This design was run with a modified .lib file in place of the original IHP SG13G2 PDK's. Gate delays, capacitances and power were changed (see the excerpt below), so these are not the results of the original IHP SG13G2. The PDK's .lef, .gds and wire RC files are unchanged.

--- config.mk ---
export PLATFORM = ihp-sg13g2
export DESIGN_NAME = seg7_bcd_scan_flat
export DESIGN_NICKNAME = d
export VERILOG_FILES = /design/src/rtl/seg7_bcd_scan_if.sv /design/src/rtl/seg7_bcd_scan.sv /design/src/flat_wrapper.sv
export SDC_FILE = /design/constraint.sdc
export NUM_CORES = 1
export LEC_CHECK = 0
export ABC_CLOCK_PERIOD_IN_PS = 3000
export BUFFER_PORTS_ARGS = -buffer_cell sg13g2_buf_1
export CORE_ASPECT_RATIO = 1.25
export CORE_UTILIZATION = 30
export CTS_CLUSTER_DIAMETER = 200
export CTS_CLUSTER_SIZE = 8
export DETAILED_ROUTE_END_ITERATION = 16
export LIB_FILES = /design/modified/sg13g2_stdcell_typ_1p20V_25C.lib
export PLACE_DENSITY_LB_ADDON = 0.12
export SYNTH_ARGS = -nofsm -noshare
export SYNTH_HDL_FRONTEND = slang
export SYNTH_SLANG_ARGS = --single-unit
--- constraint.sdc ---
create_clock -name iCLK -period 3 [get_ports iCLK]
set_input_delay 0.3 -clock iCLK [delete_from_list [all_inputs] [get_ports iCLK]]
set_output_delay 0.3 -clock iCLK [all_outputs]
set_load 0.005 [all_outputs]
--- src/rtl/seg7_bcd_scan_if.sv ---
// Request/result bus of the 7-segment BCD display driver.
//
// Handshake: the master holds i_valid and i_bin steady; the request is
// accepted on the rising edge where i_valid && o_ready are both high.
// o_ready is registered and only high while the converter is idle.
// o_bcd/o_overflow change only together with the one-cycle o_bcd_valid pulse.
// dbg_state mirrors the converter FSM state (0=IDLE, 1=CONV, 2=LOAD).
interface seg7_bcd_scan_if #(
  parameter int BIN_W  = 16,
  parameter int DIGITS = 5
);
  logic                  i_valid;
  logic [BIN_W-1:0]      i_bin;
  logic                  o_ready;
  logic [4*DIGITS-1:0]   o_bcd;
  logic                  o_bcd_valid;
  logic                  o_overflow;
  logic [1:0]            dbg_state;

  modport master (
    output i_valid, i_bin,
    input  o_ready, o_bcd, o_bcd_valid, o_overflow, dbg_state
  );

  modport slave (
    input  i_valid, i_bin,
    output o_ready, o_bcd, o_bcd_valid, o_overflow, dbg_state
  );
endinterface

--- src/rtl/seg7_bcd_scan.sv ---
// Binary to multi-digit 7-segment driver.
// A double-dabble engine converts one input bit per clock into packed BCD;
// the latched result is time-multiplexed onto a common segment bus with a
// prescaled digit scan, optional leading-zero blanking and overflow display.
module seg7_bcd_scan #(
  parameter int BIN_W    = 16,
  parameter int DIGITS   = 5,
  parameter int SCAN_DIV = 1000,
  parameter int BLANK_LZ = 1
) (
  input  logic              iCLK,
  input  logic              nRST,
  seg7_bcd_scan_if.slave    bus,
  output logic [DIGITS-1:0] os_COM,
  output logic [7:0]        os_ENS
);

  localparam int ACC_W = 4 * DIGITS;
  localparam int CNT_W = $clog2(BIN_W + 1);
  localparam int PRE_W = (SCAN_DIV > 1) ? $clog2(SCAN_DIV) : 1;
  localparam int IDX_W = (DIGITS > 1) ? $clog2(DIGITS) : 1;

  typedef enum logic [1:0] {
    S_IDLE = 2'd0,
    S_CONV = 2'd1,
    S_LOAD = 2'd2
  } state_t;

  // converter state
  state_t             state_q, state_d;
  logic [BIN_W-1:0]   shift_q, shift_d;
  logic [ACC_W-1:0]   acc_q, acc_d;
  logic [ACC_W-1:0]   acc_adj;
  logic               ovf_q, ovf_d;
  logic [CNT_W-1:0]   cnt_q, cnt_d;
  logic               ready_q, ready_d;
  logic [ACC_W-1:0]   bcd_q, bcd_d;
  logic               bcd_valid_q, bcd_valid_d;
  logic               overflow_q, overflow_d;

  // scan state
  logic [PRE_W-1:0]   presc_q, presc_d;
  logic [IDX_W-1:0]   idx_q, idx_d;
  logic [DIGITS-1:0]  com_q, com_d;
  logic [7:0]         ens_q, ens_d;
  logic               tick;
  logic [3:0]         dig;
  logic               lz;

  // Segment pattern {a,b,c,d,e,f,g,dp}; non-decimal codes stay dark.
  function automatic logic [7:0] seg_decode(input logic [3:0] v);
    logic [7:0] s;
    case (v)
      4'd0:    s = 8'b11111100;
      4'd1:    s = 8'b01100000;
      4'd2:    s = 8'b11011010;
      4'd3:    s = 8'b11110010;
      4'd4:    s = 8'b01100110;
      4'd5:    s = 8'b10110110;
      4'd6:    s = 8'b10111110;
      4'd7:    s = 8'b11100100;
      4'd8:    s = 8'b11111110;
      4'd9:    s = 8'b11110110;
      default: s = 8'b00000000;
    endcase
    return s;
  endfunction

  // Converter next state: accept, shift-and-add-3 once per clock, then publish.
  always_comb begin
    state_d     = state_q;
    shift_d     = shift_q;
    acc_d       = acc_q;
    ovf_d       = ovf_q;
    cnt_d       = cnt_q;
    bcd_d       = bcd_q;
    overflow_d  = overflow_q;
    bcd_valid_d = 1'b0;

    // every digit >= 5 is pre-corrected so the following doubling carries in BCD
    acc_adj = acc_q;
    for (int j = 0; j < DIGITS; j++) begin
      if (acc_q[4*j +: 4] >= 4'd5) begin
        acc_adj[4*j +: 4] = acc_q[4*j +: 4] + 4'd3;
      end
    end

    case (state_q)
      S_IDLE: begin
        // o_ready is high exactly in IDLE, so i_valid alone marks an accept here
        if (bus.i_valid) begin
          shift_d = bus.i_bin;
          acc_d   = '0;
          ovf_d   = 1'b0;
          cnt_d   = CNT_W'(BIN_W - 1);
          state_d = S_CONV;
        end
      end
      S_CONV: begin
        acc_d   = {acc_adj[ACC_W-2:0], shift_q[BIN_W-1]};
        shift_d = shift_q << 1;
        // a bit leaving the top digit means the value needs more digits than we have
        if (acc_adj[ACC_W-1]) begin
          ovf_d = 1'b1;
        end
        if (cnt_q == '0) begin
          state_d = S_LOAD;
        end else begin
          cnt_d = cnt_q - CNT_W'(1);
        end
      end
      S_LOAD: begin
        bcd_d       = acc_q;
        overflow_d  = ovf_q;
        bcd_valid_d = 1'b1;
        state_d     = S_IDLE;
      end
      default: begin
        state_d = S_IDLE;
      end
    endcase

    ready_d = (state_d == S_IDLE);
  end

  // Converter registers; reset also clears the displayed value.
  always_ff @(posedge iCLK) begin
    if (nRST) begin
      state_q     <= S_IDLE;
      shift_q     <= '0;
      acc_q       <= '0;
      ovf_q       <= 1'b0;
      cnt_q       <= '0;
      ready_q     <= 1'b1;
      bcd_q       <= '0;
      bcd_valid_q <= 1'b0;
      overflow_q  <= 1'b0;
    end else begin
      state_q     <= state_d;
      shift_q     <= shift_d;
      acc_q       <= acc_d;
      ovf_q       <= ovf_d;
      cnt_q       <= cnt_d;
      ready_q     <= ready_d;
      bcd_q       <= bcd_d;
      bcd_valid_q <= bcd_valid_d;
      overflow_q  <= overflow_d;
    end
  end

  // Scan next state: prescaler tick advances the digit and re-evaluates its segments.
  always_comb begin
    tick    = (presc_q == PRE_W'(SCAN_DIV - 1));
    presc_d = tick ? '0 : presc_q + PRE_W'(1);
    idx_d   = idx_q;
    com_d   = com_q;
    ens_d   = ens_q;

    if (tick) begin
      idx_d = (idx_q == IDX_W'(DIGITS - 1)) ? '0 : idx_q + IDX_W'(1);
    end

    // value of the selected digit, and whether it and every digit above it is zero
    dig = 4'd0;
    lz  = 1'b1;
    for (int j = 0; j < DIGITS; j++) begin
      if (j == int'(idx_d)) begin
        dig = bcd_q[4*j +: 4];
      end
      if ((j >= int'(idx_d)) && (bcd_q[4*j +: 4] != 4'd0)) begin
        lz = 1'b0;
      end
    end

    if (tick) begin
      com_d = ~(DIGITS'(1) << idx_d);
      if (overflow_q) begin
        ens_d = 8'b00000010;
      end else if ((BLANK_LZ != 0) && (idx_d != '0) && lz) begin
        ens_d = 8'b00000000;
      end else begin
        ens_d = seg_decode(dig);
      end
    end
  end

  // Scan registers; the first tick after reset wraps the index to digit 0.
  always_ff @(posedge iCLK) begin
    if (nRST) begin
      presc_q <= '0;
      idx_q   <= IDX_W'(DIGITS - 1);
      com_q   <= '1;
      ens_q   <= '0;
    end else begin
      presc_q <= presc_d;
      idx_q   <= idx_d;
      com_q   <= com_d;
      ens_q   <= ens_d;
    end
  end

  assign bus.o_ready     = ready_q;
  assign bus.o_bcd       = bcd_q;
  assign bus.o_bcd_valid = bcd_valid_q;
  assign bus.o_overflow  = overflow_q;
  assign bus.dbg_state   = state_q;
  assign os_COM          = com_q;
  assign os_ENS          = ens_q;

endmodule

--- src/flat_wrapper.sv ---
// flat-port wrapper written by rule: the top's interface ports become plain ports
module seg7_bcd_scan_flat 
#(
  parameter int BIN_W    = 16,
  parameter int DIGITS   = 5,
  parameter int SCAN_DIV = 1000,
  parameter int BLANK_LZ = 1
)
  (iCLK, nRST, os_COM, os_ENS, bus_i_valid, bus_i_bin, bus_o_ready, bus_o_bcd, bus_o_bcd_valid, bus_o_overflow, bus_dbg_state);
  seg7_bcd_scan_if #(.BIN_W(BIN_W), .DIGITS(DIGITS)) bus_i ();
  input  logic iCLK;
  input  logic nRST;
  output logic [DIGITS-1:0] os_COM;
  output logic [7:0] os_ENS;
  input wire logic [$bits(bus_i.i_valid)-1:0] bus_i_valid;
  input wire logic [$bits(bus_i.i_bin)-1:0] bus_i_bin;
  output wire logic [$bits(bus_i.o_ready)-1:0] bus_o_ready;
  output wire logic [$bits(bus_i.o_bcd)-1:0] bus_o_bcd;
  output wire logic [$bits(bus_i.o_bcd_valid)-1:0] bus_o_bcd_valid;
  output wire logic [$bits(bus_i.o_overflow)-1:0] bus_o_overflow;
  output wire logic [$bits(bus_i.dbg_state)-1:0] bus_dbg_state;
  assign bus_i.i_valid = bus_i_valid;
  assign bus_i.i_bin = bus_i_bin;
  assign bus_o_ready = bus_i.o_ready;
  assign bus_o_bcd = bus_i.o_bcd;
  assign bus_o_bcd_valid = bus_i.o_bcd_valid;
  assign bus_o_overflow = bus_i.o_overflow;
  assign bus_dbg_state = bus_i.dbg_state;
  seg7_bcd_scan #(.BIN_W(BIN_W), .DIGITS(DIGITS), .SCAN_DIV(SCAN_DIV), .BLANK_LZ(BLANK_LZ)) u_core (.iCLK(iCLK), .nRST(nRST), .bus(bus_i), .os_COM(os_COM), .os_ENS(os_ENS));
endmodule
--- ihp-sg13g2_excerpts/config.mk ---
# Some lines of ihp-sg13g2/config.mk
# The design's config.mk overrides what is set with ?=.
export DONT_USE_CELLS += \
sg13g2_lgcp_1 \
sg13g2_sighold \
sg13g2_slgcp_1 \
sg13g2_dfrbp_2
export IO_PLACER_V ?= Metal2
export IO_PLACER_H ?= Metal3
export CORE_MARGIN ?= 17.5
export PLACE_DENSITY ?= 0.65
export MIN_ROUTING_LAYER    ?= Metal2
export MAX_ROUTING_LAYER    ?= Metal5
--- ihp-sg13g2_excerpts/tech.lef ---
# Some lines of ihp-sg13g2/lef/sg13g2_tech.lef
LAYER Metal1
  TYPE ROUTING ;
  DIRECTION HORIZONTAL ;
  PITCH 0.42 ;
  WIDTH 0.16 ;
END Metal1
LAYER Metal2
  TYPE ROUTING ;
  DIRECTION VERTICAL ;
  PITCH 0.48 ;
  WIDTH 0.20 ;
END Metal2
LAYER Metal3
  TYPE ROUTING ;
  DIRECTION HORIZONTAL ;
  PITCH 0.42 ;
  WIDTH 0.20 ;
END Metal3
LAYER Metal4
  TYPE ROUTING ;
  DIRECTION VERTICAL ;
  PITCH 0.48 ;
  WIDTH 0.20 ;
END Metal4
LAYER Metal5
  TYPE ROUTING ;
  DIRECTION HORIZONTAL ;
  PITCH 0.42 ;
  WIDTH 0.20 ;
END Metal5
# Some lines of ihp-sg13g2/lef/sg13g2_stdcell.lef
SITE CoreSite
  CLASS CORE ;
  SIZE 0.48 BY 3.78 ;
END CoreSite
--- ihp-sg13g2_excerpts/setRC.tcl ---
# Some lines of ihp-sg13g2/setRC.tcl
# Resistance in kohm and capacitance in pF, per um of wire. Final timing uses extracted values instead.
set_layer_rc -layer Metal2 -resistance 2.53519E-03 -capacitance 1.69121E-04
set_layer_rc -layer Metal3 -resistance 1.54329E-03 -capacitance 1.82832E-04
set_layer_rc -layer Metal4 -resistance 6.31424E-04 -capacitance 1.66454E-04
set_layer_rc -layer Metal5 -resistance 6.84051E-04 -capacitance 8.57431E-05
set_wire_rc -signal -resistance 2.07259E-03 -capacitance 1.73072E-04
set_wire_rc -clock -resistance 2.48603E-03 -capacitance 1.44812E-04
--- ihp-sg13g2_excerpts/modified/cells.lib ---
/* Modified .lib (not the original IHP SG13G2 values) */
/* An excerpt, not the whole library; the values are the modified ones that the flow read. Cells:
   for some kinds of gate, the type with the most total area after synthesis of run 1. It also
   covers part of the worst setup path after layout of run 1. Some of that path's arcs have their
   delay table, with only the index points near the path's slews and loads. Where several tables fit
   an arc's edges, the slowest sets its delay; tables that set no delay on this path are left out.
   Further tables are examples, with their first few index points only. Everything else is left out.
   */
/* /design/modified/sg13g2_stdcell_typ_1p20V_25C.lib (modified) */
library (sg13g2_stdcell_typ_1p20V_25C) {
  delay_model : table_lookup;
  capacitive_load_unit (1,pf);
  leakage_power_unit : "1pW";
  time_unit : "1ns";
  voltage_unit : "1V";
  input_threshold_pct_fall : 50;
  input_threshold_pct_rise : 50;
  nom_voltage : 1.2;
  output_threshold_pct_fall : 50;
  output_threshold_pct_rise : 50;
  slew_lower_threshold_pct_fall : 20;
  slew_lower_threshold_pct_rise : 20;
  slew_upper_threshold_pct_fall : 80;
  slew_upper_threshold_pct_rise : 80;
  power_lut_template (POWER_7x7ds1) {
    variable_1 : input_transition_time;
    variable_2 : total_output_net_capacitance;
  }
  lu_table_template (TIMING_DELAY_7x7ds1) {
    variable_1 : input_net_transition;
    variable_2 : total_output_net_capacitance;
  }
  power_lut_template (passive_POWER_7x1ds1) {
    variable_1 : input_transition_time;
  }
  cell (sg13g2_a21oi_1) {
    area : 9.072;
    cell_leakage_power : 69.831;
    pin (Y) {
      direction : "output";
      function : "!((A1*A2)+B1)";
      internal_power () {
        related_pin : "B1";
        rise_power (POWER_7x7ds1) {
          index_1 ("0.0186, 0.0966, 0.174");
          index_2 ("0.001, 0.0234");
          values ( \
            "0.00222683, 0.00267113", \
            "0.0021678, 0.00242401", \
            "0.00232072, 0.002348" \
          );
        }
      }
    }
    pin (A1) {
      direction : "input";
      capacitance : 0.0022303;
      rise_capacitance : 0.00220958;
      fall_capacitance : 0.00225102;
    }
    pin (A2) {
      direction : "input";
      capacitance : 0.00225662;
      rise_capacitance : 0.00229091;
      fall_capacitance : 0.00222234;
    }
    pin (B1) {
      direction : "input";
      capacitance : 0.00212993;
      rise_capacitance : 0.00218211;
      fall_capacitance : 0.00207776;
    }
  }
  cell (sg13g2_a221oi_1) {
    area : 14.5152;
    pin (Y) {
      direction : "output";
      function : "!((A1*A2)+(B1*B2)+C1)";
      timing () {
        related_pin : "A2";
        timing_sense : negative_unate;
        timing_type : combinational;
        when : "(A1 * B1 * !B2 * !C1)";
        cell_rise (TIMING_DELAY_7x7ds1) {
          index_1 ("0.0186, 0.0966, 0.174");
          index_2 ("0.001, 0.0234, 0.039");
          values ( \
            "0.104386, 0.280086, 0.400848", \
            "0.131021, 0.307827, 0.428771", \
            "0.149116, 0.328435, 0.449573" \
          );
        }
      }
    }
    pin (A1) {
      direction : "input";
      capacitance : 0.00219525;
      rise_capacitance : 0.00217652;
      fall_capacitance : 0.00221397;
    }
    pin (A2) {
      direction : "input";
      capacitance : 0.00222183;
      rise_capacitance : 0.00225756;
      fall_capacitance : 0.0021861;
    }
    pin (B1) {
      direction : "input";
      capacitance : 0.00216415;
      rise_capacitance : 0.002158;
      fall_capacitance : 0.00217031;
    }
    pin (B2) {
      direction : "input";
      capacitance : 0.00223524;
      rise_capacitance : 0.00228308;
      fall_capacitance : 0.0021874;
    }
    pin (C1) {
      direction : "input";
      capacitance : 0.00211337;
      rise_capacitance : 0.00217069;
      fall_capacitance : 0.00205604;
    }
  }
  cell (sg13g2_and3_1) {
    area : 12.7008;
    cell_leakage_power : 64.5313;
    pin (X) {
      direction : "output";
      function : "(A*B*C)";
    }
    pin (A) {
      direction : "input";
      capacitance : 0.00245965;
      rise_capacitance : 0.00245274;
      fall_capacitance : 0.00246655;
    }
    pin (B) {
      direction : "input";
      capacitance : 0.00243898;
      rise_capacitance : 0.00247983;
      fall_capacitance : 0.00239812;
    }
    pin (C) {
      direction : "input";
      capacitance : 0.00244681;
      rise_capacitance : 0.00249931;
      fall_capacitance : 0.0023943;
    }
  }
  cell (sg13g2_and4_1) {
    area : 14.5152;
    pin (X) {
      direction : "output";
      function : "(A*B*C*D)";
      timing () {
        related_pin : "D";
        timing_sense : positive_unate;
        timing_type : combinational;
        cell_fall (TIMING_DELAY_7x7ds1) {
          index_1 ("0.0186, 0.0966");
          index_2 ("0.001, 0.0234");
          values ( \
            "0.0898604, 0.160971", \
            "0.137359, 0.209056" \
          );
        }
      }
    }
    pin (A) {
      direction : "input";
      capacitance : 0.00229868;
      rise_capacitance : 0.00228571;
      fall_capacitance : 0.00231165;
    }
    pin (B) {
      direction : "input";
      capacitance : 0.00242092;
      rise_capacitance : 0.00245435;
      fall_capacitance : 0.00238747;
    }
    pin (C) {
      direction : "input";
      capacitance : 0.00241645;
      rise_capacitance : 0.00245892;
      fall_capacitance : 0.00237399;
    }
    pin (D) {
      direction : "input";
      capacitance : 0.00242418;
      rise_capacitance : 0.0024758;
      fall_capacitance : 0.00237254;
    }
  }
  cell (sg13g2_buf_1) {
    area : 7.2576;
    cell_leakage_power : 51.849;
    pin (X) {
      direction : "output";
      function : "A";
      timing () {
        related_pin : "A";
        timing_sense : positive_unate;
        timing_type : combinational;
        cell_rise (TIMING_DELAY_7x7ds1) {
          index_1 ("0.0186, 0.0966, 0.174");
          index_2 ("0.001, 0.0234");
          values ( \
            "0.0641142, 0.148756", \
            "0.107037, 0.192504", \
            "0.133887, 0.220305" \
          );
        }
      }
    }
    pin (A) {
      direction : "input";
      capacitance : 0.00165227;
      rise_capacitance : 0.00167369;
      fall_capacitance : 0.00163086;
    }
  }
  cell (sg13g2_dfrbpq_1) {
    area : 48.9888;
    cell_leakage_power : 234.837;
    pin (Q) {
      direction : "output";
      function : "IQ";
      timing () {
        related_pin : "CLK";
        timing_sense : non_unate;
        timing_type : rising_edge;
        cell_rise (TIMING_DELAY_7x7ds1) {
          index_1 ("0.0186, 0.0966");
          index_2 ("0.001, 0.0234");
          values ( \
            "0.153186, 0.217125", \
            "0.190005, 0.254508" \
          );
        }
      }
    }
    pin (CLK) {
      direction : "input";
      capacitance : 0.0025758;
      rise_capacitance : 0.0027615;
      fall_capacitance : 0.00235916;
      internal_power () {
        rise_power (passive_POWER_7x1ds1) {
          index_1 ("0.0186, 0.0966");
          values ( \
            "0.0106049, 0.0102341" \
          );
        }
      }
    }
    pin (D) {
      direction : "input";
      capacitance : 0.00132025;
      rise_capacitance : 0.00131086;
      fall_capacitance : 0.00132964;
    }
    pin (RESET_B) {
      direction : "input";
      capacitance : 0.00473059;
      rise_capacitance : 0.00473983;
      fall_capacitance : 0.00472289;
    }
    ff (IQ,IQN) {
      clear : "RESET_B'";
      clocked_on : "CLK";
      next_state : "D";
    }
  }
  cell (sg13g2_inv_1) {
    area : 5.4432;
    cell_leakage_power : 36.5419;
    pin (Y) {
      direction : "output";
      function : "!(A)";
      timing () {
        related_pin : "A";
        timing_sense : negative_unate;
        timing_type : combinational;
        cell_rise (TIMING_DELAY_7x7ds1) {
          index_1 ("0.0186, 0.0966");
          index_2 ("0.001, 0.0234, 0.039");
          values ( \
            "0.0205647, 0.0848969, 0.128137", \
            "0.0398334, 0.127379, 0.172342" \
          );
        }
      }
    }
    pin (A) {
      direction : "input";
      capacitance : 0.00275275;
      rise_capacitance : 0.00280243;
      fall_capacitance : 0.00270308;
    }
  }
  cell (sg13g2_mux2_1) {
    area : 18.144;
    cell_leakage_power : 118.243;
    pin (X) {
      direction : "output";
      function : "(!S*A0)+(S*A1)";
      timing () {
        related_pin : "S";
        timing_sense : positive_unate;
        timing_type : combinational;
        when : "(!A0 * A1)";
        cell_fall (TIMING_DELAY_7x7ds1) {
          index_1 ("0.3294, 0.6408");
          index_2 ("0.001, 0.0234");
          values ( \
            "0.233305, 0.318296", \
            "0.290752, 0.383579" \
          );
        }
      }
    }
    pin (A0) {
      direction : "input";
      capacitance : 0.00236347;
      rise_capacitance : 0.00239956;
      fall_capacitance : 0.00232737;
    }
    pin (A1) {
      direction : "input";
      capacitance : 0.00245192;
      rise_capacitance : 0.00248787;
      fall_capacitance : 0.00241597;
    }
    pin (S) {
      direction : "input";
      capacitance : 0.00429276;
      rise_capacitance : 0.0043321;
      fall_capacitance : 0.00425343;
    }
  }
  cell (sg13g2_nand2_1) {
    area : 7.2576;
    cell_leakage_power : 28.436;
    pin (Y) {
      direction : "output";
      function : "!(A*B)";
      internal_power () {
        related_pin : "B";
        rise_power (POWER_7x7ds1) {
          index_1 ("0.0186, 0.0966, 0.174");
          index_2 ("0.001, 0.0234, 0.039");
          values ( \
            "0.00257032, 0.00276473, 0.00273221", \
            "0.00236931, 0.00258536, 0.0025922", \
            "0.0025226, 0.0025041, 0.00255299" \
          );
        }
      }
    }
    pin (A) {
      direction : "input";
      capacitance : 0.00227988;
      rise_capacitance : 0.00231284;
      fall_capacitance : 0.00224693;
    }
    pin (B) {
      direction : "input";
      capacitance : 0.00235271;
      rise_capacitance : 0.00244586;
      fall_capacitance : 0.00225956;
    }
  }
  cell (sg13g2_nand3_1) {
    area : 9.072;
    pin (Y) {
      direction : "output";
      function : "!(A*B*C)";
      timing () {
        related_pin : "C";
        timing_sense : negative_unate;
        timing_type : combinational;
        cell_fall (TIMING_DELAY_7x7ds1) {
          index_1 ("0.0966, 0.174");
          index_2 ("0.001, 0.0234");
          values ( \
            "0.0845508, 0.228238", \
            "0.101887, 0.255187" \
          );
        }
      }
    }
    pin (A) {
      direction : "input";
      capacitance : 0.00227502;
      rise_capacitance : 0.00230343;
      fall_capacitance : 0.0022466;
    }
    pin (B) {
      direction : "input";
      capacitance : 0.0023775;
      rise_capacitance : 0.00246078;
      fall_capacitance : 0.00229422;
    }
    pin (C) {
      direction : "input";
      capacitance : 0.00235354;
      rise_capacitance : 0.0024492;
      fall_capacitance : 0.00225789;
    }
  }
  cell (sg13g2_nor2_1) {
    area : 7.2576;
    cell_leakage_power : 48.0956;
    pin (Y) {
      direction : "output";
      function : "!(A+B)";
      timing () {
        related_pin : "A";
        timing_sense : negative_unate;
        timing_type : combinational;
        cell_rise (TIMING_DELAY_7x7ds1) {
          index_1 ("0.0186, 0.0966");
          index_2 ("0.001, 0.0234, 0.039");
          values ( \
            "0.0436258, 0.179834, 0.273204", \
            "0.068235, 0.212202, 0.305886" \
          );
        }
      }
    }
    pin (A) {
      direction : "input";
      capacitance : 0.00307109;
      rise_capacitance : 0.0030423;
      fall_capacitance : 0.00309987;
    }
    pin (B) {
      direction : "input";
      capacitance : 0.00294825;
      rise_capacitance : 0.0030227;
      fall_capacitance : 0.00287379;
    }
  }
  cell (sg13g2_o21ai_1) {
    area : 9.072;
    cell_leakage_power : 59.5208;
    pin (Y) {
      direction : "output";
      function : "!((A1+A2)*B1)";
      timing () {
        related_pin : "A1";
        timing_sense : negative_unate;
        timing_type : combinational;
        cell_rise (TIMING_DELAY_7x7ds1) {
          index_1 ("0.0186, 0.0966");
          index_2 ("0.001, 0.0234, 0.039");
          values ( \
            "0.0882308, 0.295188, 0.436899", \
            "0.12586, 0.337962, 0.480047" \
          );
        }
      }
    }
    pin (A1) {
      direction : "input";
      capacitance : 0.00380985;
      rise_capacitance : 0.00391452;
      fall_capacitance : 0.00370518;
    }
    pin (A2) {
      direction : "input";
      capacitance : 0.00377488;
      rise_capacitance : 0.00398612;
      fall_capacitance : 0.00356364;
    }
    pin (B1) {
      direction : "input";
      capacitance : 0.00362688;
      rise_capacitance : 0.00372857;
      fall_capacitance : 0.00352519;
    }
  }
  cell (sg13g2_or2_1) {
    area : 9.072;
    cell_leakage_power : 51.7028;
    pin (X) {
      direction : "output";
      function : "(A+B)";
      timing () {
        related_pin : "A";
        timing_sense : positive_unate;
        timing_type : combinational;
        cell_rise (TIMING_DELAY_7x7ds1) {
          index_1 ("0.0186, 0.0966");
          index_2 ("0.001, 0.0234, 0.039");
          values ( \
            "0.0603124, 0.130905, 0.177378", \
            "0.100078, 0.17123, 0.21776" \
          );
        }
      }
    }
    pin (A) {
      direction : "input";
      capacitance : 0.00207375;
      rise_capacitance : 0.00206581;
      fall_capacitance : 0.00208168;
    }
    pin (B) {
      direction : "input";
      capacitance : 0.00192958;
      rise_capacitance : 0.00197313;
      fall_capacitance : 0.00188603;
    }
  }
  cell (sg13g2_tiehi) {
    area : 7.2576;
    cell_leakage_power : 26.1297;
    pin (L_HI) {
      direction : "output";
      function : "1";
    }
  }
  cell (sg13g2_xnor2_1) {
    area : 14.5152;
    cell_leakage_power : 97.3835;
    pin (Y) {
      direction : "output";
      function : "!(A^B)";
      timing () {
        related_pin : "A";
        timing_sense : non_unate;
        timing_type : combinational;
        cell_rise (TIMING_DELAY_7x7ds1) {
          index_1 ("0.0186, 0.0966");
          index_2 ("0.001, 0.0234");
          values ( \
            "0.0734347, 0.25166", \
            "0.110616, 0.295087" \
          );
        }
      }
    }
    pin (A) {
      direction : "input";
      capacitance : 0.00505961;
      rise_capacitance : 0.00508948;
      fall_capacitance : 0.00502974;
    }
    pin (B) {
      direction : "input";
      capacitance : 0.00457948;
      rise_capacitance : 0.00459865;
      fall_capacitance : 0.00456031;
    }
  }
}
Results with the modified .lib:
== The excerpt's cells in the synthesized netlist of run 1 ==
Cells by type
  dfrbpq_1: count 92, area 4507.0 µm²
  nand2_1: count 117, area 849.1 µm²
  a21oi_1: count 75, area 680.4 µm²
  nor2_1: count 64, area 464.5 µm²
  o21ai_1: count 45, area 408.2 µm²
  buf_1: count 49, area 355.6 µm²
  nand3_1: count 32, area 290.3 µm²
  mux2_1: count 8, area 145.2 µm²
  and3_1: count 10, area 127.0 µm²
  xnor2_1: count 8, area 116.1 µm²
  a221oi_1: count 7, area 101.6 µm²
  inv_1: count 14, area 76.2 µm²
  and4_1: count 5, area 72.6 µm²
  or2_1: count 8, area 72.6 µm²
  tiehi: count 1, area 7.3 µm²
  other types (19): count 101, area 1207.8 µm²
  total: count 636, area 9481.4 µm²

== Slew, load and delay along the final worst setup path of run 1 ==
With extracted wires. A load is pins plus wire; the timer also models wire resistance, so a delay can differ from the table's value at that load.
Start of the path
  path type: register -> register
  launch clock arrival: 0.3493 ns
Arc by arc
  dfrbpq_1: timing arc CLK to Q, transitions rise to rise, wire delay to the input 0.0000 ns, input transition 0.0366 ns, fanout 4, load 0.0158 pF, cell delay 0.2038 ns
  and3_1: timing arc C to X, transitions rise to rise, wire delay to the input 0.0001 ns, input transition 0.0708 ns, fanout 7, load 0.0276 pF, cell delay 0.2497 ns
  nand4_1: timing arc B to Y, transitions rise to fall, wire delay to the input 0.0004 ns, input transition 0.1462 ns, fanout 6, load 0.0346 pF, cell delay 0.3967 ns
  mux2_1: timing arc S to X, transitions fall to fall, wire delay to the input 0.0006 ns, input transition 0.4070 ns, fanout 2, load 0.0084 pF, cell delay 0.2762 ns
  a221oi_1: timing arc A2 to Y, transitions fall to rise, wire delay to the input 0.0001 ns, input transition 0.0598 ns, fanout 8, load 0.0336 pF, cell delay 0.3732 ns
  and2_1: timing arc A to X, transitions rise to rise, wire delay to the input 0.0009 ns, input transition 0.4122 ns, fanout 5, load 0.0194 pF, cell delay 0.2639 ns
  nand3_1: timing arc C to Y, transitions rise to fall, wire delay to the input 0.0004 ns, input transition 0.1133 ns, fanout 1, load 0.0033 pF, cell delay 0.1030 ns
  and4_1: timing arc D to X, transitions fall to fall, wire delay to the input 0.0000 ns, input transition 0.0653 ns, fanout 1, load 0.0019 pF, cell delay 0.1212 ns
At the end point
  arrival time: 2.3396 ns
  required time: 3.2414 ns
  path slack: 0.9019 ns

Results with the modified .lib:
==> results of run 1 <==
stage by stage:
| stage | instances | power [mW] | area [um2] | hold WS (ns) | setup WS (ns) |
|---|---|---|---|---|---|
| 2_1_floorplan | 727 | 1.739 | 10140 | 0.2372 | 1.409 |
| 3_3_place_gp | 762 | 1.779 | 10280 | 0.2448 | 0.9418 |
| 3_5_place_dp | 762 | 1.780 | 10280 | 0.2532 | 0.9324 |
| 4_1_cts | 783 | 2.921 | 11050 | 0.1154 | 0.9280 |
| 5_1_grt | 783 | 2.994 | 11050 | 0.1142 | 0.7239 |
| 6_report | 783 | 2.889 | 11050 | 0.1355 | 0.9019 |
worst register-to-register path, delay by kind of cell (launching register included):
| kind | cells | stage delay (ns) |
|---|---|---|
| mux | 1 | 0.28 |
| flops | 1 | 0.20 |
| compound gates | 1 | 0.37 |
| simple gates | 5 | 1.13 |
layout by cell type, fill, tap and decap left out, types with 2 or more instances in the layout:
cell               n
sg13g2_a21o_1      6
sg13g2_a21oi_1    75
sg13g2_a221oi_1    7
sg13g2_a22oi_1    16
sg13g2_and2_1      5
sg13g2_and3_1     10
sg13g2_and4_1      5
sg13g2_buf_1      98
sg13g2_buf_16     16
sg13g2_dfrbpq_1   92
sg13g2_inv_1      18
sg13g2_mux2_1      8
sg13g2_mux4_1      2
sg13g2_nand2_1   117
sg13g2_nand2b_1    7
sg13g2_nand3_1    32
sg13g2_nand3b_1    5
sg13g2_nand4_1     5
sg13g2_nor2_1     64
sg13g2_nor2b_1     9
sg13g2_nor3_1     11
sg13g2_nor4_1      9
sg13g2_o21ai_1    45
sg13g2_or2_1       8
sg13g2_tiehi      92
sg13g2_xnor2_1     8
sg13g2_xor2_1      7
sequential cells by signal, summed over array words and instances, names as in the netlist:
name / count
u_core.bus.o_ready: 1
u_core.bus.o_overflow: 1
u_core.os_COM: 5
u_core.bus.dbg_state: 2
u_core.cnt_q: 5
u_core.os_ENS: 7
u_core.bus.o_bcd_valid: 1
u_core.ovf_q: 1
u_core.bus.o_bcd: 20
u_core.presc_q: 10
u_core.shift_q: 16
u_core.acc_q: 20
u_core.idx_q: 3
worst paths after layout:
check             cells after the start  slack, ns                end
setup / recovery                      7       0.90   u_core.os_ENS[1]
hold / removal                        3       0.14  u_core.shift_q[0]
setup reg to reg                      7       0.90   u_core.os_ENS[1]
hold reg to reg                       2       0.26    u_core.cnt_q[4]
per-layer routing:
metal   part of all wire [%]  track usage [%]  vias to the layer above
Metal2                    56            15.89                     2058
Metal4                   3.5          0.05751                        0
Metal1                     -                -                     2436
Metal5                     0                0                        -
Metal3                    40            8.573                       96
power by group through the flow:
stage,clock network (mW),logic [mW],registers [mW]
after floorplan,0,0.0922,1.65
after global placement,0,0.128,1.65
after detailed placement,0,0.128,1.65
after CTS,1.16,0.129,1.63
after global routing,1.21,0.150,1.63
final,1.13,0.128,1.63
cells by family after synthesis:
kind of cell / Yosys count / share of synthesized area [%]
simple gates: 289 / 25.37
compound gates: 150 / 15.34
flops: 92 / 47.53
buf+inv: 78 / 6.966
xor+xnor: 15 / 2.296
mux: 10 / 2.335
other cells: 2 / 0.1531
final cells by class:
type / instances / area, um2
clock inverter: 4 / 21.77
sequential: 92 / 4507
clock buffer: 17 / 749.3
inverter: 15 / 83.46
timing repair buffer: 98 / 711.2
fill: 2075 / 20090
tie: 93 / 675.0
multi-input combinational: 464 / 4300
==> results.md, run 1 <==
* Final setup TNS at 0 ns
* Count of warnings emitted by yosys at 1
* Sequential power share at a little under three fifths
* CTS H-Tree Depth at 4
* Floorplan die width at between 150 and 200 um
* Worst EP required at between 3 and 4 ns
* Maximum number of pins on one net before global-route repair at 17
* Post-CTS setup buffer count at 0
* Violation count after the first detailed-route iteration at 278
* Max-slew headroom at 83.56%
* Cell types with the largest area share after synthesis: sg13g2_dfrbpq_1 (48%), sg13g2_nand2_1 (9.0%), sg13g2_a21oi_1 (7.2%), sg13g2_nor2_1 (4.9%), sg13g2_o21ai_1 (4.3%)
* Antenna cells at 0
* Biggest fanout along the worst timing path at 8
* Worst path bufs/invs at 0
* Count of distinct cell types in the synthesized netlist at 34
* Initial standard-cell utilization of the core at between 30% and 40%
* CP Launch Type: flop
* Cell family with the largest share of critical-path delay: simple AND/OR/NAND/NOR gates
* Die Ht at 233.8 um
* Final core occ at a little over a third
* Share of total power in the clock network at 39.0%
* Cell chain of the critical path: and3_1 -> nand4_1 -> mux2_1 -> a221oi_1 -> and2_1 -> nand3_1 -> and4_1
* Final setup violating endpoints at 0
* Unrepaired setup endpoints after global routing: false
* Worst Hold Class: primary input to flop
* Remaining routing DRC violations at 0
* Combinational Power Share at 4.4%
* Post-route clock period utilization at 69.94%
* Area Growth Syn to Fin at 16.51%
* All-layer global routing usage at 5.962%
* TAP cells at 0
* Number of I/O pins at 57
* Synth area leader: sg13g2_dfrbpq_1
* Setup clock skew after layout at 0.004271 ns
* Capturing element type of the critical path: flop
* Maximum single-stage delay on the critical path at roughly 0.40 ns
* Final-stage net count at 800
* Die area at between 40000 and 50000 um2
* Area share of the largest cell type after synthesis at 47.53%
* DRT antenna net count at 0
* Cts bufs inserted at 17
* Vias at ~4600
* Count of clock tree sinks at 92
* Metal2 Routed Length at between 10000 and 15000 um
* Violated checks: fanout limit
* Number of global-route vias before repair at 4518
* Clock latency reported for the late side of the worst-skew pair at 0.35 ns
* Port Buffer Count at 55
* Power Internal at between 2 and 2.5 mW
* Metal4 wire length at 682 um
* Launching element of the worst setup path: u_core.presc_q[0]
* Maximum clock frequency at 0.4766 GHz
* TritonCTS clock tree: built
* Class of the most critical setup path: flop to flop
* Mapped cell area at about 9500 um2
* Reported leakage power at around 580 nW
* Via-to-Cell Ratio at approximately 5.9
* Routability cong. at roughly 0.47
* Worst R2R Start: u_core.presc_q[0]
* Post-Syn Instances at ~640
* Congestion Overflow GR at 0
* Core Area at ~31000 um2
* Data arrival, critical path at roughly 2.3 ns
* Highest ir drop seen on vdd at between 4000 and 5000 uV
* Leading cell types by count after synthesis: sg13g2_nand2_1 (117), sg13g2_dfrbpq_1 (92), sg13g2_a21oi_1 (75)
* # rows at 52
* Fraction of power spent switching nets at between 10% and 20%
* Most instantiated flip-flop cell in the synthesis netlist: sg13g2_dfrbpq_1
* Shortest period the worst path allows at between 2 and 2.5 ns
* Origin of the worst min-delay path: bus_i_bin[0]
* Number of max-fanout violations in the final report at 1
* Outcome: complete, but fails checks
* Power per unit of standard cell area at around 260 nW/um2
* Max-cap violations at 0
* Routed WL per cell at 24.80 um
* Share of layout cells above drive strength 1 at 2.554%
* Slew Limit Fails at 0
* Slowest library cell on the worst path: sg13g2_nand4_1
* Metal3 wire length at a little under 8000 um
* Tightest Pin Transition at 0.4122 ns
* Seq cells post-synth at between 90 and 100
* Final hold violations at 0
* Number of resized instances in the post-cts repair step at 0
* Number of antenna violations at the first check in global routing at 0
* Router iterations before antenna repair at 5
* Clk slew on worst S/H paths at about 0.04 ns
* Most numerous cell in the Yosys netlist: sg13g2_nand2_1
* Post-Synthesis Mean Instance Area at 14.91 um2
* Power spent charging and discharging nets at ~0.44 mW
* Number of hold-repair buffers added at the cts stage at 0
* Total routed wirelength at between 15000 and 20000 um
* Clock root cell: sg13g2_buf_8
* Maximum buffer depth of the clock tree at 2
* Fraction of the yosys area taken by sequential cells at between 40 and 50%
* Global-route wire length before repair at approximately 30000 um
* HPWL Detailed at between 15000 and 20000 um
Note: power is estimated with default switching activity, not from simulation.
==> run 2, diff against run 1 <==
--- a/config.mk
+++ b/config.mk
@@ -5,7 +5,7 @@
 export SDC_FILE = /design/constraint.sdc
 export NUM_CORES = 1
 export LEC_CHECK = 0
-export ABC_CLOCK_PERIOD_IN_PS = 3000
+export ABC_CLOCK_PERIOD_IN_PS = 2100
 export BUFFER_PORTS_ARGS = -buffer_cell sg13g2_buf_1
 export CORE_ASPECT_RATIO = 1.25
 export CORE_UTILIZATION = 30
==> constraint.sdc (replaced) <==
create_clock -name iCLK -period 2.1 [get_ports iCLK]
set_input_delay 0.21 -clock iCLK [delete_from_list [all_inputs] [get_ports iCLK]]
set_output_delay 0.21 -clock iCLK [all_outputs]
set_load 0.005 [all_outputs]
Results with the modified .lib:
==> run 2 against run 1 <==
  * The run still ends with fanout limit unresolved
  * Combinational power up 45%
  * First-iteration DRC count down 7.2%
  * Hold slack worse by 0.092 ns
  * Final cell count up 1.3%
  * Via count down 0.48%
  * Clock skew up 0.0025 ns
  * Die area unchanged
  * Routed wire length down 0.80%
  * Largest power group unchanged
==> results.md, run 2 (synthesis gave the netlist of run 1 again) <==
* Number of global-route vias before repair at 4661 (was 4518)
* Post-route clock period utilization at 95.35% (was 69.94%)
* Final hold violations at 0 (unchanged)
* Die area at 45350 um2 (unchanged)
* Number of standard cells in the final layout excluding fillers at 793 (was 783)
* Routed WL per cell at 24.29 um (was 24.80 um)
* Maximum clock frequency at 0.4994 GHz (was 0.4766 GHz)
* Global-route wire length before repair at 30330 um (was 30480 um)
* Post-placement cell count at 772 (was 762)
* Fin worst setup slack at 0.09771 ns (was 0.9019 ns)
* Highest ir drop seen on vdd at 8411 uV (was 4669 uV)
* Die Ht at 233.8 um (unchanged)
* Setup clock skew after layout at 0.006796 ns (was 0.004271 ns)
* Capturing element type of the critical path: flop (unchanged)
* CTS H-Tree Depth at 4 (unchanged)
* DRT antenna net count at 0 (unchanged)
* Max-slew headroom at 84.27% (was 83.56%)
* Router iterations before antenna repair at 4 (was 5)
* Antenna cells at 0 (unchanged)
* Maximum buffer depth of the clock tree at 2 (unchanged)
* Vias at 4568 (was 4590)
* Clk slew on worst S/H paths at 0.04 ns (about the same)
* Clock root cell: sg13g2_buf_8 (unchanged)
* Shortest period the worst path allows at 2.002 ns (was 2.098 ns)
* Floorplan die width at 194.0 um (unchanged)
* Hold Worst Slack at 0.04322 ns (was 0.1355 ns)
* Violation count after the first detailed-route iteration at 258 (was 278)
* Tightest Pin Transition at 0.3944 ns (was 0.4122 ns)
* Power per unit of standard cell area at 370.5 nW/um2 (was 261.5 nW/um2)
* Biggest fanout along the worst timing path at 8 (unchanged)
* Violated checks: fanout limit (unchanged)
* Share of layout cells above drive strength 1 at 2.774% (was 2.554%)
* TritonCTS clock tree: built (unchanged)
* Via-to-Cell Ratio at 5.760 (was 5.862)
* Data arrival, critical path at 2.24 ns (was 2.34 ns)
* Cts bufs inserted at 17 (unchanged)
* Total routed wirelength at 19260 um (was 19420 um)
* Maximum number of pins on one net before global-route repair at 17 (unchanged)
* Port Buffer Count at 55 (unchanged)
* Most common cell after layout, fill and taps aside: sg13g2_nand2_1 (unchanged)
* Final setup violating endpoints at 0 (unchanged)
* PnR Total Power at 4.121 mW (was 2.889 mW)
* Number of hold-repair buffers added at the cts stage at 0 (unchanged)
* Area Growth Syn to Fin at 17.32% (was 16.51%)
* Unrepaired setup endpoints after global routing: false (unchanged)
* Post-CTS setup buffer count at 0 (unchanged)
* Worst EP required at 2.34 ns (was 3.24 ns)
* Remaining routing DRC violations at 0 (unchanged)
* Worst setup slack after placement at 0.07062 ns (was 0.9324 ns)
* Number of resized instances in the post-cts repair step at 0 (unchanged)
* Max-cap violations at 0 (unchanged)
* CP Launch Type: flop (unchanged)
* All-layer global routing usage at 5.919% (was 5.962%)
* Core Area at 31140 um2 (unchanged)
* Congestion Overflow GR at 0 (unchanged)
* Number of antenna violations at the first check in global routing at 0 (unchanged)
* Number of max-fanout violations in the final report at 1 (unchanged)
* Leading cell types in the layout, fill and taps excluded: sg13g2_nand2_1 (117), sg13g2_buf_1 (106), sg13g2_dfrbpq_1 (92), sg13g2_tiehi (92), sg13g2_a21oi_1 (75) (was sg13g2_nand2_1 (117), sg13g2_buf_1 (98), sg13g2_dfrbpq_1 (92), sg13g2_tiehi (92), sg13g2_a21oi_1 (75))
* Initial standard-cell utilization of the core at 30.45% (unchanged)
* Count of clock tree sinks at 92 (unchanged)
* Worst Hold Class: primary input to flop (unchanged)
* TAP cells at 0 (unchanged)
* Reg-to-reg slack, setup at 0.1 ns (was 0.90 ns)
* HPWL Detailed at 15440 um (was 15460 um)
* Final-stage net count at 810 (was 800)
* # rows at 52 (unchanged)
* Filler cell count in the final layout at 2084 (was 2075)
* Class of the most critical setup path: flop to flop (unchanged)
* Reported leakage power at 579.9 nW (was 583.2 nW)
* Final setup TNS at 0 ns (unchanged)
* Slew Limit Fails at 0 (unchanged)
* Outcome: complete, but fails checks (unchanged)
* Number of I/O pins at 57 (unchanged)
* Clock latency reported for the late side of the worst-skew pair at 0.35 ns (about the same)
* Routability cong. at 0.4704 (was 0.4684)
==> run 2: path summary, 6_finish.rpt <==
check / startpoint / to / cells past startpoint
max: u_core.idx_q[0] / u_core.os_ENS[1] / 10
min: bus_i_bin[0] / u_core.shift_q[0] / 3
max reg2reg: u_core.idx_q[0] / u_core.os_ENS[1] / 10
min reg2reg: u_core.cnt_q[4] / u_core.cnt_q[4] / 2
==> run 2: report_power, final <==
part,internal [mW],total [mW],switching (mW)
combinational,0.0623,0.186,0.124
clock,1.12,1.60,0.479
sequential,2.31,2.33,0.0176
total,3.50,4.12,0.621
==> run 2: worst max-delay path, stage by stage (launching register included) <==
cell,delay (ns)
sg13g2_dfrbpq_1,0.28
sg13g2_buf_2,0.21
sg13g2_buf_2,0.13
sg13g2_buf_1,0.18
sg13g2_nor2_1,0.09
sg13g2_mux2_1,0.15
sg13g2_a221oi_1,0.28
sg13g2_buf_1,0.23
sg13g2_nor2_1,0.06
sg13g2_a22oi_1,0.10
sg13g2_and4_1,0.18
==> run 2: final cells by class <==
| type | count | area, um2 | area share (%) |
|---|---|---|---|
| clock inverters | 4 | 21.77 | 0.1957 |
| multi-input cells | 464 | 4300 | 38.66 |
| repair buffers | 108 | 787.5 | 7.079 |
| tie cells | 93 | 675.0 | 6.068 |
| inverters | 15 | 83.46 | 0.7503 |
| flip-flops and latches | 92 | 4507 | 40.52 |
| clock buffers | 17 | 749.3 | 6.736 |
==> run 2: through the flow <==
stage               area (um2)  util (%)
floorplan                10140         -
global placement         10340     33.22
detailed placement       10350     33.25
CTS                      11120     35.72
global route             11120     35.73
finish                   11120     35.73
==> run 2: per-layer routing <==
| layer | wire length (um) | track usage, % | vias up |
|---|---|---|---|
| Metal5 | 0 | 0 | - |
| Metal1 | - | - | 2457 |
| Metal3 | 7897 | 8.821 | 82 |
| Metal2 | 10700 | 15.35 | 2029 |
| Metal4 | 663 | 0.1054 | 0 |
==> run 3, diff against run 2 <==
--- a/config.mk
+++ b/config.mk
@@ -5,6 +5,7 @@
 export SDC_FILE = /design/constraint.sdc
 export NUM_CORES = 1
 export LEC_CHECK = 0
+export ABC_AREA = 1
 export ABC_CLOCK_PERIOD_IN_PS = 2100
 export BUFFER_PORTS_ARGS = -buffer_cell sg13g2_buf_1
 export CORE_ASPECT_RATIO = 1.25
Results with the modified .lib:
==> run 3 against run 2 <==
  * The run still ends with fanout limit unresolved
  * Setup slack improved by 0.20 ns
  * Non-clock buffer count fell by 19
  * Critical endpoint is now u_core.os_ENS[7]
  * Register-to-register slack improved by 0.20 ns
  * Critical path depth rose by 8
  * Count of clock-buffer cells in the layout did not move
  * Sequential share of layout area rose by 2.5 points
  * Fmax rose by 11%
  * Largest power group unchanged
  * Total power rose by 1.6%
  * Combinational power rose by 20%
  * Clock power barely moved
  * Highest routed layer is now Metal5
  * Die area fell by 7.9%
==> results.md, run 3 <==
* Outcome: complete, but fails checks (unchanged)
* Violated checks: fanout limit (unchanged)
* Most instantiated flip-flop cell in the synthesis netlist: sg13g2_dfrbpq_1 (unchanged)
* Vias at 4086 (was 4568)
* Metal2 Track Usage GR at 14.48% (was 15.35%)
* Synth area leader: sg13g2_dfrbpq_1 (unchanged)
* Maximum buffer depth of the clock tree at 2 (unchanged)
* Floorplan die width at 186.3 um (was 194.0 um)
* Count of distinct cell types in the synthesized netlist at 32 (was 34)
* Maximum clock frequency at 0.5562 GHz (was 0.4994 GHz)
* Max-slew headroom at 89.07% (was 84.27%)
* Worst Hold Class: primary input to flop (unchanged)
* Count of warnings emitted by yosys at 1 (unchanged)
* Die area at 41750 um2 (was 45350 um2)
* Clock root cell: sg13g2_buf_8 (unchanged)
* Final setup TNS at 0 ns (unchanged)
* Origin of the worst min-delay path: bus_i_bin[15] (was bus_i_bin[0])
* Setup clock skew after layout at 0.002703 ns (was 0.006796 ns)
* # rows at 49 (was 52)
* Number of I/O pins at 57 (unchanged)
* Routed WL per cell at 22.18 um (was 24.29 um)
* Die Ht at 224.1 um (was 233.8 um)
* Capturing element type of the critical path: flop (unchanged)
* TAP cells at 0 (unchanged)
* Worst EP required at 2.34 ns (about the same)
* Biggest fanout along the worst timing path at 6 (was 8)
* Post-Syn Instances at 579 (was 636)
* Reported leakage power at 509.5 nW (was 579.9 nW)
* Capturing point of the worst reg2reg path: u_core.os_ENS[7] (was u_core.os_ENS[1])
* Power per unit of standard cell area at 399.9 nW/um2 (was 370.5 nW/um2)
* Router iterations before antenna repair at 4 (unchanged)
* GR Layer Usage Metal3 at 8.516% (was 8.821%)
* HPWL Detailed at 13560 um (was 15440 um)
* Number of global-route vias before repair at 4198 (was 4661)
* Core Area at 27920 um2 (was 31140 um2)
* Count of clock tree sinks at 92 (unchanged)
* CP Launch Type: flop (unchanged)
* Number of max-fanout violations in the final report at 1 (unchanged)
* Highest ir drop seen on vdd at 5204 uV (was 8411 uV)
* Leading cell types by count after synthesis: sg13g2_dfrbpq_1 (92), sg13g2_nand2_1 (88), sg13g2_inv_1 (78) (was sg13g2_nand2_1 (117), sg13g2_dfrbpq_1 (92), sg13g2_a21oi_1 (75))
* Shortest period the worst path allows at 1.798 ns (was 2.002 ns)
* Area Growth Syn to Fin at 21.98% (was 17.32%)
* Maximum number of pins on one net before global-route repair at 17 (unchanged)
* Worst R2R Start: u_core.presc_q[0] (was u_core.idx_q[0])
* Final-stage net count at 776 (was 810)
* Leading cell types in the layout, fill and taps excluded: sg13g2_dfrbpq_1 (92), sg13g2_tiehi (92), sg13g2_nand2_1 (88), sg13g2_buf_1 (88), sg13g2_inv_1 (82) (was sg13g2_nand2_1 (117), sg13g2_buf_1 (106), sg13g2_dfrbpq_1 (92), sg13g2_tiehi (92), sg13g2_a21oi_1 (75))
* Most numerous cell in the Yosys netlist: sg13g2_dfrbpq_1 (was sg13g2_nand2_1)
* Final hold violations at 0 (unchanged)
* Via-to-Cell Ratio at 5.383 (was 5.760)
* Class of the most critical setup path: flop to flop (unchanged)
* Clk slew on worst S/H paths at 0.04 ns (about the same)
* Tightest Pin Transition at 0.2740 ns (was 0.3944 ns)
* Seq cells post-synth at 92 (unchanged)
* Remaining routing DRC violations at 0 (unchanged)
* Post-route standard cell area excluding fillers at 10470 um2 (was 11120 um2)
* Total routed wirelength at 16840 um (was 19260 um)
* Number of cells on the worst reg-to-reg path at 18 (was 10)
* Data arrival, critical path at 2.03 ns (was 2.24 ns)
* Antenna cells at 0 (unchanged)
* All-layer global routing usage at 5.623% (was 5.919%)
* Placed Instance Area at 9676 um2 (was 10350 um2)
* Clock latency reported for the late side of the worst-skew pair at 0.35 ns (about the same)
* GR Layer Usage Metal4 at 0% (was 0.1054%)
* Post-CTS setup buffer count at 0 (unchanged)
* Cell types with the largest area share after synthesis: sg13g2_dfrbpq_1 (53%), sg13g2_nand2_1 (7.4%), sg13g2_o21ai_1 (6.4%), sg13g2_a21oi_1 (5.7%), sg13g2_inv_1 (4.9%) (was sg13g2_dfrbpq_1 (48%), sg13g2_nand2_1 (9.0%), sg13g2_a21oi_1 (7.2%), sg13g2_nor2_1 (4.9%), sg13g2_o21ai_1 (4.3%))
* Area share of the largest cell type after synthesis at 52.51% (was 47.53%)
* Post-route clock period utilization at 85.62% (was 95.35%)
* Initial standard-cell utilization of the core at 30.75% (was 30.45%)
* Number of resized instances in the post-cts repair step at 0 (unchanged)
* Number of antenna violations at the first check in global routing at 0 (unchanged)
* CTS H-Tree Depth at 4 (unchanged)
* Number of stages on the worst hold path at 3 (unchanged)
* Reg-to-reg slack, setup at 0.30 ns (was 0.1 ns)
* Cell family with the largest share of critical-path delay: simple AND/OR/NAND/NOR gates (was buffers and inverters)
* Congestion Overflow GR at 0 (unchanged)
* Slowest library cell on the worst path: sg13g2_dfrbpq_1 (unchanged)
* Share of layout cells above drive strength 1 at 8.564% (was 2.774%)
* Maximum single-stage delay on the critical path at 0.20 ns (was 0.28 ns)
* Fraction of the yosys area taken by sequential cells at 52.51% (was 47.53%)
* Final setup violating endpoints at 0 (unchanged)
* Number of hold-repair buffers added at the cts stage at 0 (unchanged)
* Busiest grt layer: Metal2 (unchanged)
* Global-route wire length before repair at 26780 um (was 30330 um)
* Violation count after the first detailed-route iteration at 140 (was 258)
* Unrepaired setup endpoints after global routing: false (unchanged)
* Routability cong. at 0.4988 (was 0.4704)
* Mapped cell area at 8584 um2 (was 9482 um2)
* PnR Total Power at 4.187 mW (was 4.121 mW)
* Cell chain of the critical path: nand2_2 -> nor2b_2 -> nand3_1 -> buf_2 -> nor2b_2 -> nand2_2 -> nand2_2 -> a21oi_2 -> buf_1 -> nand3_1 -> nand2_1 -> nor2b_1 -> nand2_2 -> nor2_2 -> nor2_2 -> nor2_2 -> nand2_2 -> nand2_2 (was buf_2 -> buf_2 -> buf_1 -> nor2_1 -> mux2_1 -> a221oi_1 -> buf_1 -> nor2_1 -> a22oi_1 -> and4_1)
* Max-cap violations at 0 (unchanged)
* Post-Synthesis Mean Instance Area at 14.83 um2 (was 14.91 um2)
* TritonCTS clock tree: built (unchanged)
* Worst path bufs/invs at 2 (was 4)
* DRT antenna net count at 0 (unchanged)
* Most numerous cell on the critical path: sg13g2_nand2_2
* Cts bufs inserted at 17 (unchanged)
* Capture endpoint of the worst hold path: u_core.shift_q[15] (was u_core.shift_q[0])
* Port Buffer Count at 55 (unchanged)
* Final core occ at 37.51% (was 35.73%)
* Slew Limit Fails at 0 (unchanged)
-- run 3: changes by cell type after synthesis, sizes merged, moves of 7 or more --
cell / change
a21oi: -19
and3: -9
buf: -42
inv: +65
mux2: -7
nor4: -8
o21ai: +16
or2: -8
xnor2: -8
xor2: -7
-- run 3: stage by stage --
stage               setup slack, ns  hold slack (ns)  cells
finish                       0.3019          0.04434    759
global route                 0.1093          0.02187    759
CTS                          0.2194          0.01776    756
detailed placement           0.2312           0.2716    735
global placement             0.2940           0.2731    735
floorplan                    0.6335           0.2612    670
-- run 3: power by group --
group / internal (mW) / switching [mW] / total [mW]
clock network: 1.12 / 0.472 / 1.59
logic: 0.0746 / 0.149 / 0.224
registers: 2.34 / 0.0261 / 2.37
-- run 3: logic make-up (layout without fill, tap and decap cells) --
| logic type | count (synthesis) | after routing | share of synthesized area [%] |
|---|---|---|---|
| buffers and inverters | 101 | 190 | 7.356 |
| AOI/OAI and AO/OA | 139 | 139 | 15.51 |
| and+or+nand+nor | 244 | 244 | 24.25 |
| DFF | 92 | 92 | 52.51 |
| muxes | 1 | 1 | 0.2114 |
| other | 2 | 93 | 0.1691 |
-- run 3: worst max-delay path by stage --
| stage | depth (start not counted) | endpoint | start | slack [ns] |
|---|---|---|---|---|
| after floorplan | 18 | u_core.os_ENS[7] | u_core.presc_q[0] | 0.63 |
| after global placement | 16 | u_core.os_ENS[1] | u_core.presc_q[6] | 0.29 |
| after detailed placement | 17 | u_core.os_ENS[7] | u_core.presc_q[6] | 0.23 |
| after CTS | 17 | u_core.os_ENS[7] | u_core.presc_q[6] | 0.22 |
| after global routing | 18 | u_core.os_ENS[7] | u_core.presc_q[0] | 0.11 |
| final | 18 | u_core.os_ENS[7] | u_core.presc_q[0] | 0.30 |
-- run 3: per-layer routing --
metal   routed length, um  share of wire, %
Metal2               9502                56
Metal4                196               1.2
Metal3               7132                42
Metal5                  3             0.018
-- run 3: worst min-delay path, stage by stage --
cell,delay (ns)
sg13g2_buf_1,0.07
sg13g2_nand2_1,0.04
sg13g2_a21oi_1,0.04
-- run 3: cell type report --
cell class	instances	area, um2
Multi-Input combinational cell	384	3431
Clock buffer	17	749.3
Fill cell	1840	17450
Tie cell	93	675.0
Inverter	80	439.1
Clock inverter	4	21.77
Timing Repair Buffer	89	647.7
Sequential cell	92	4507
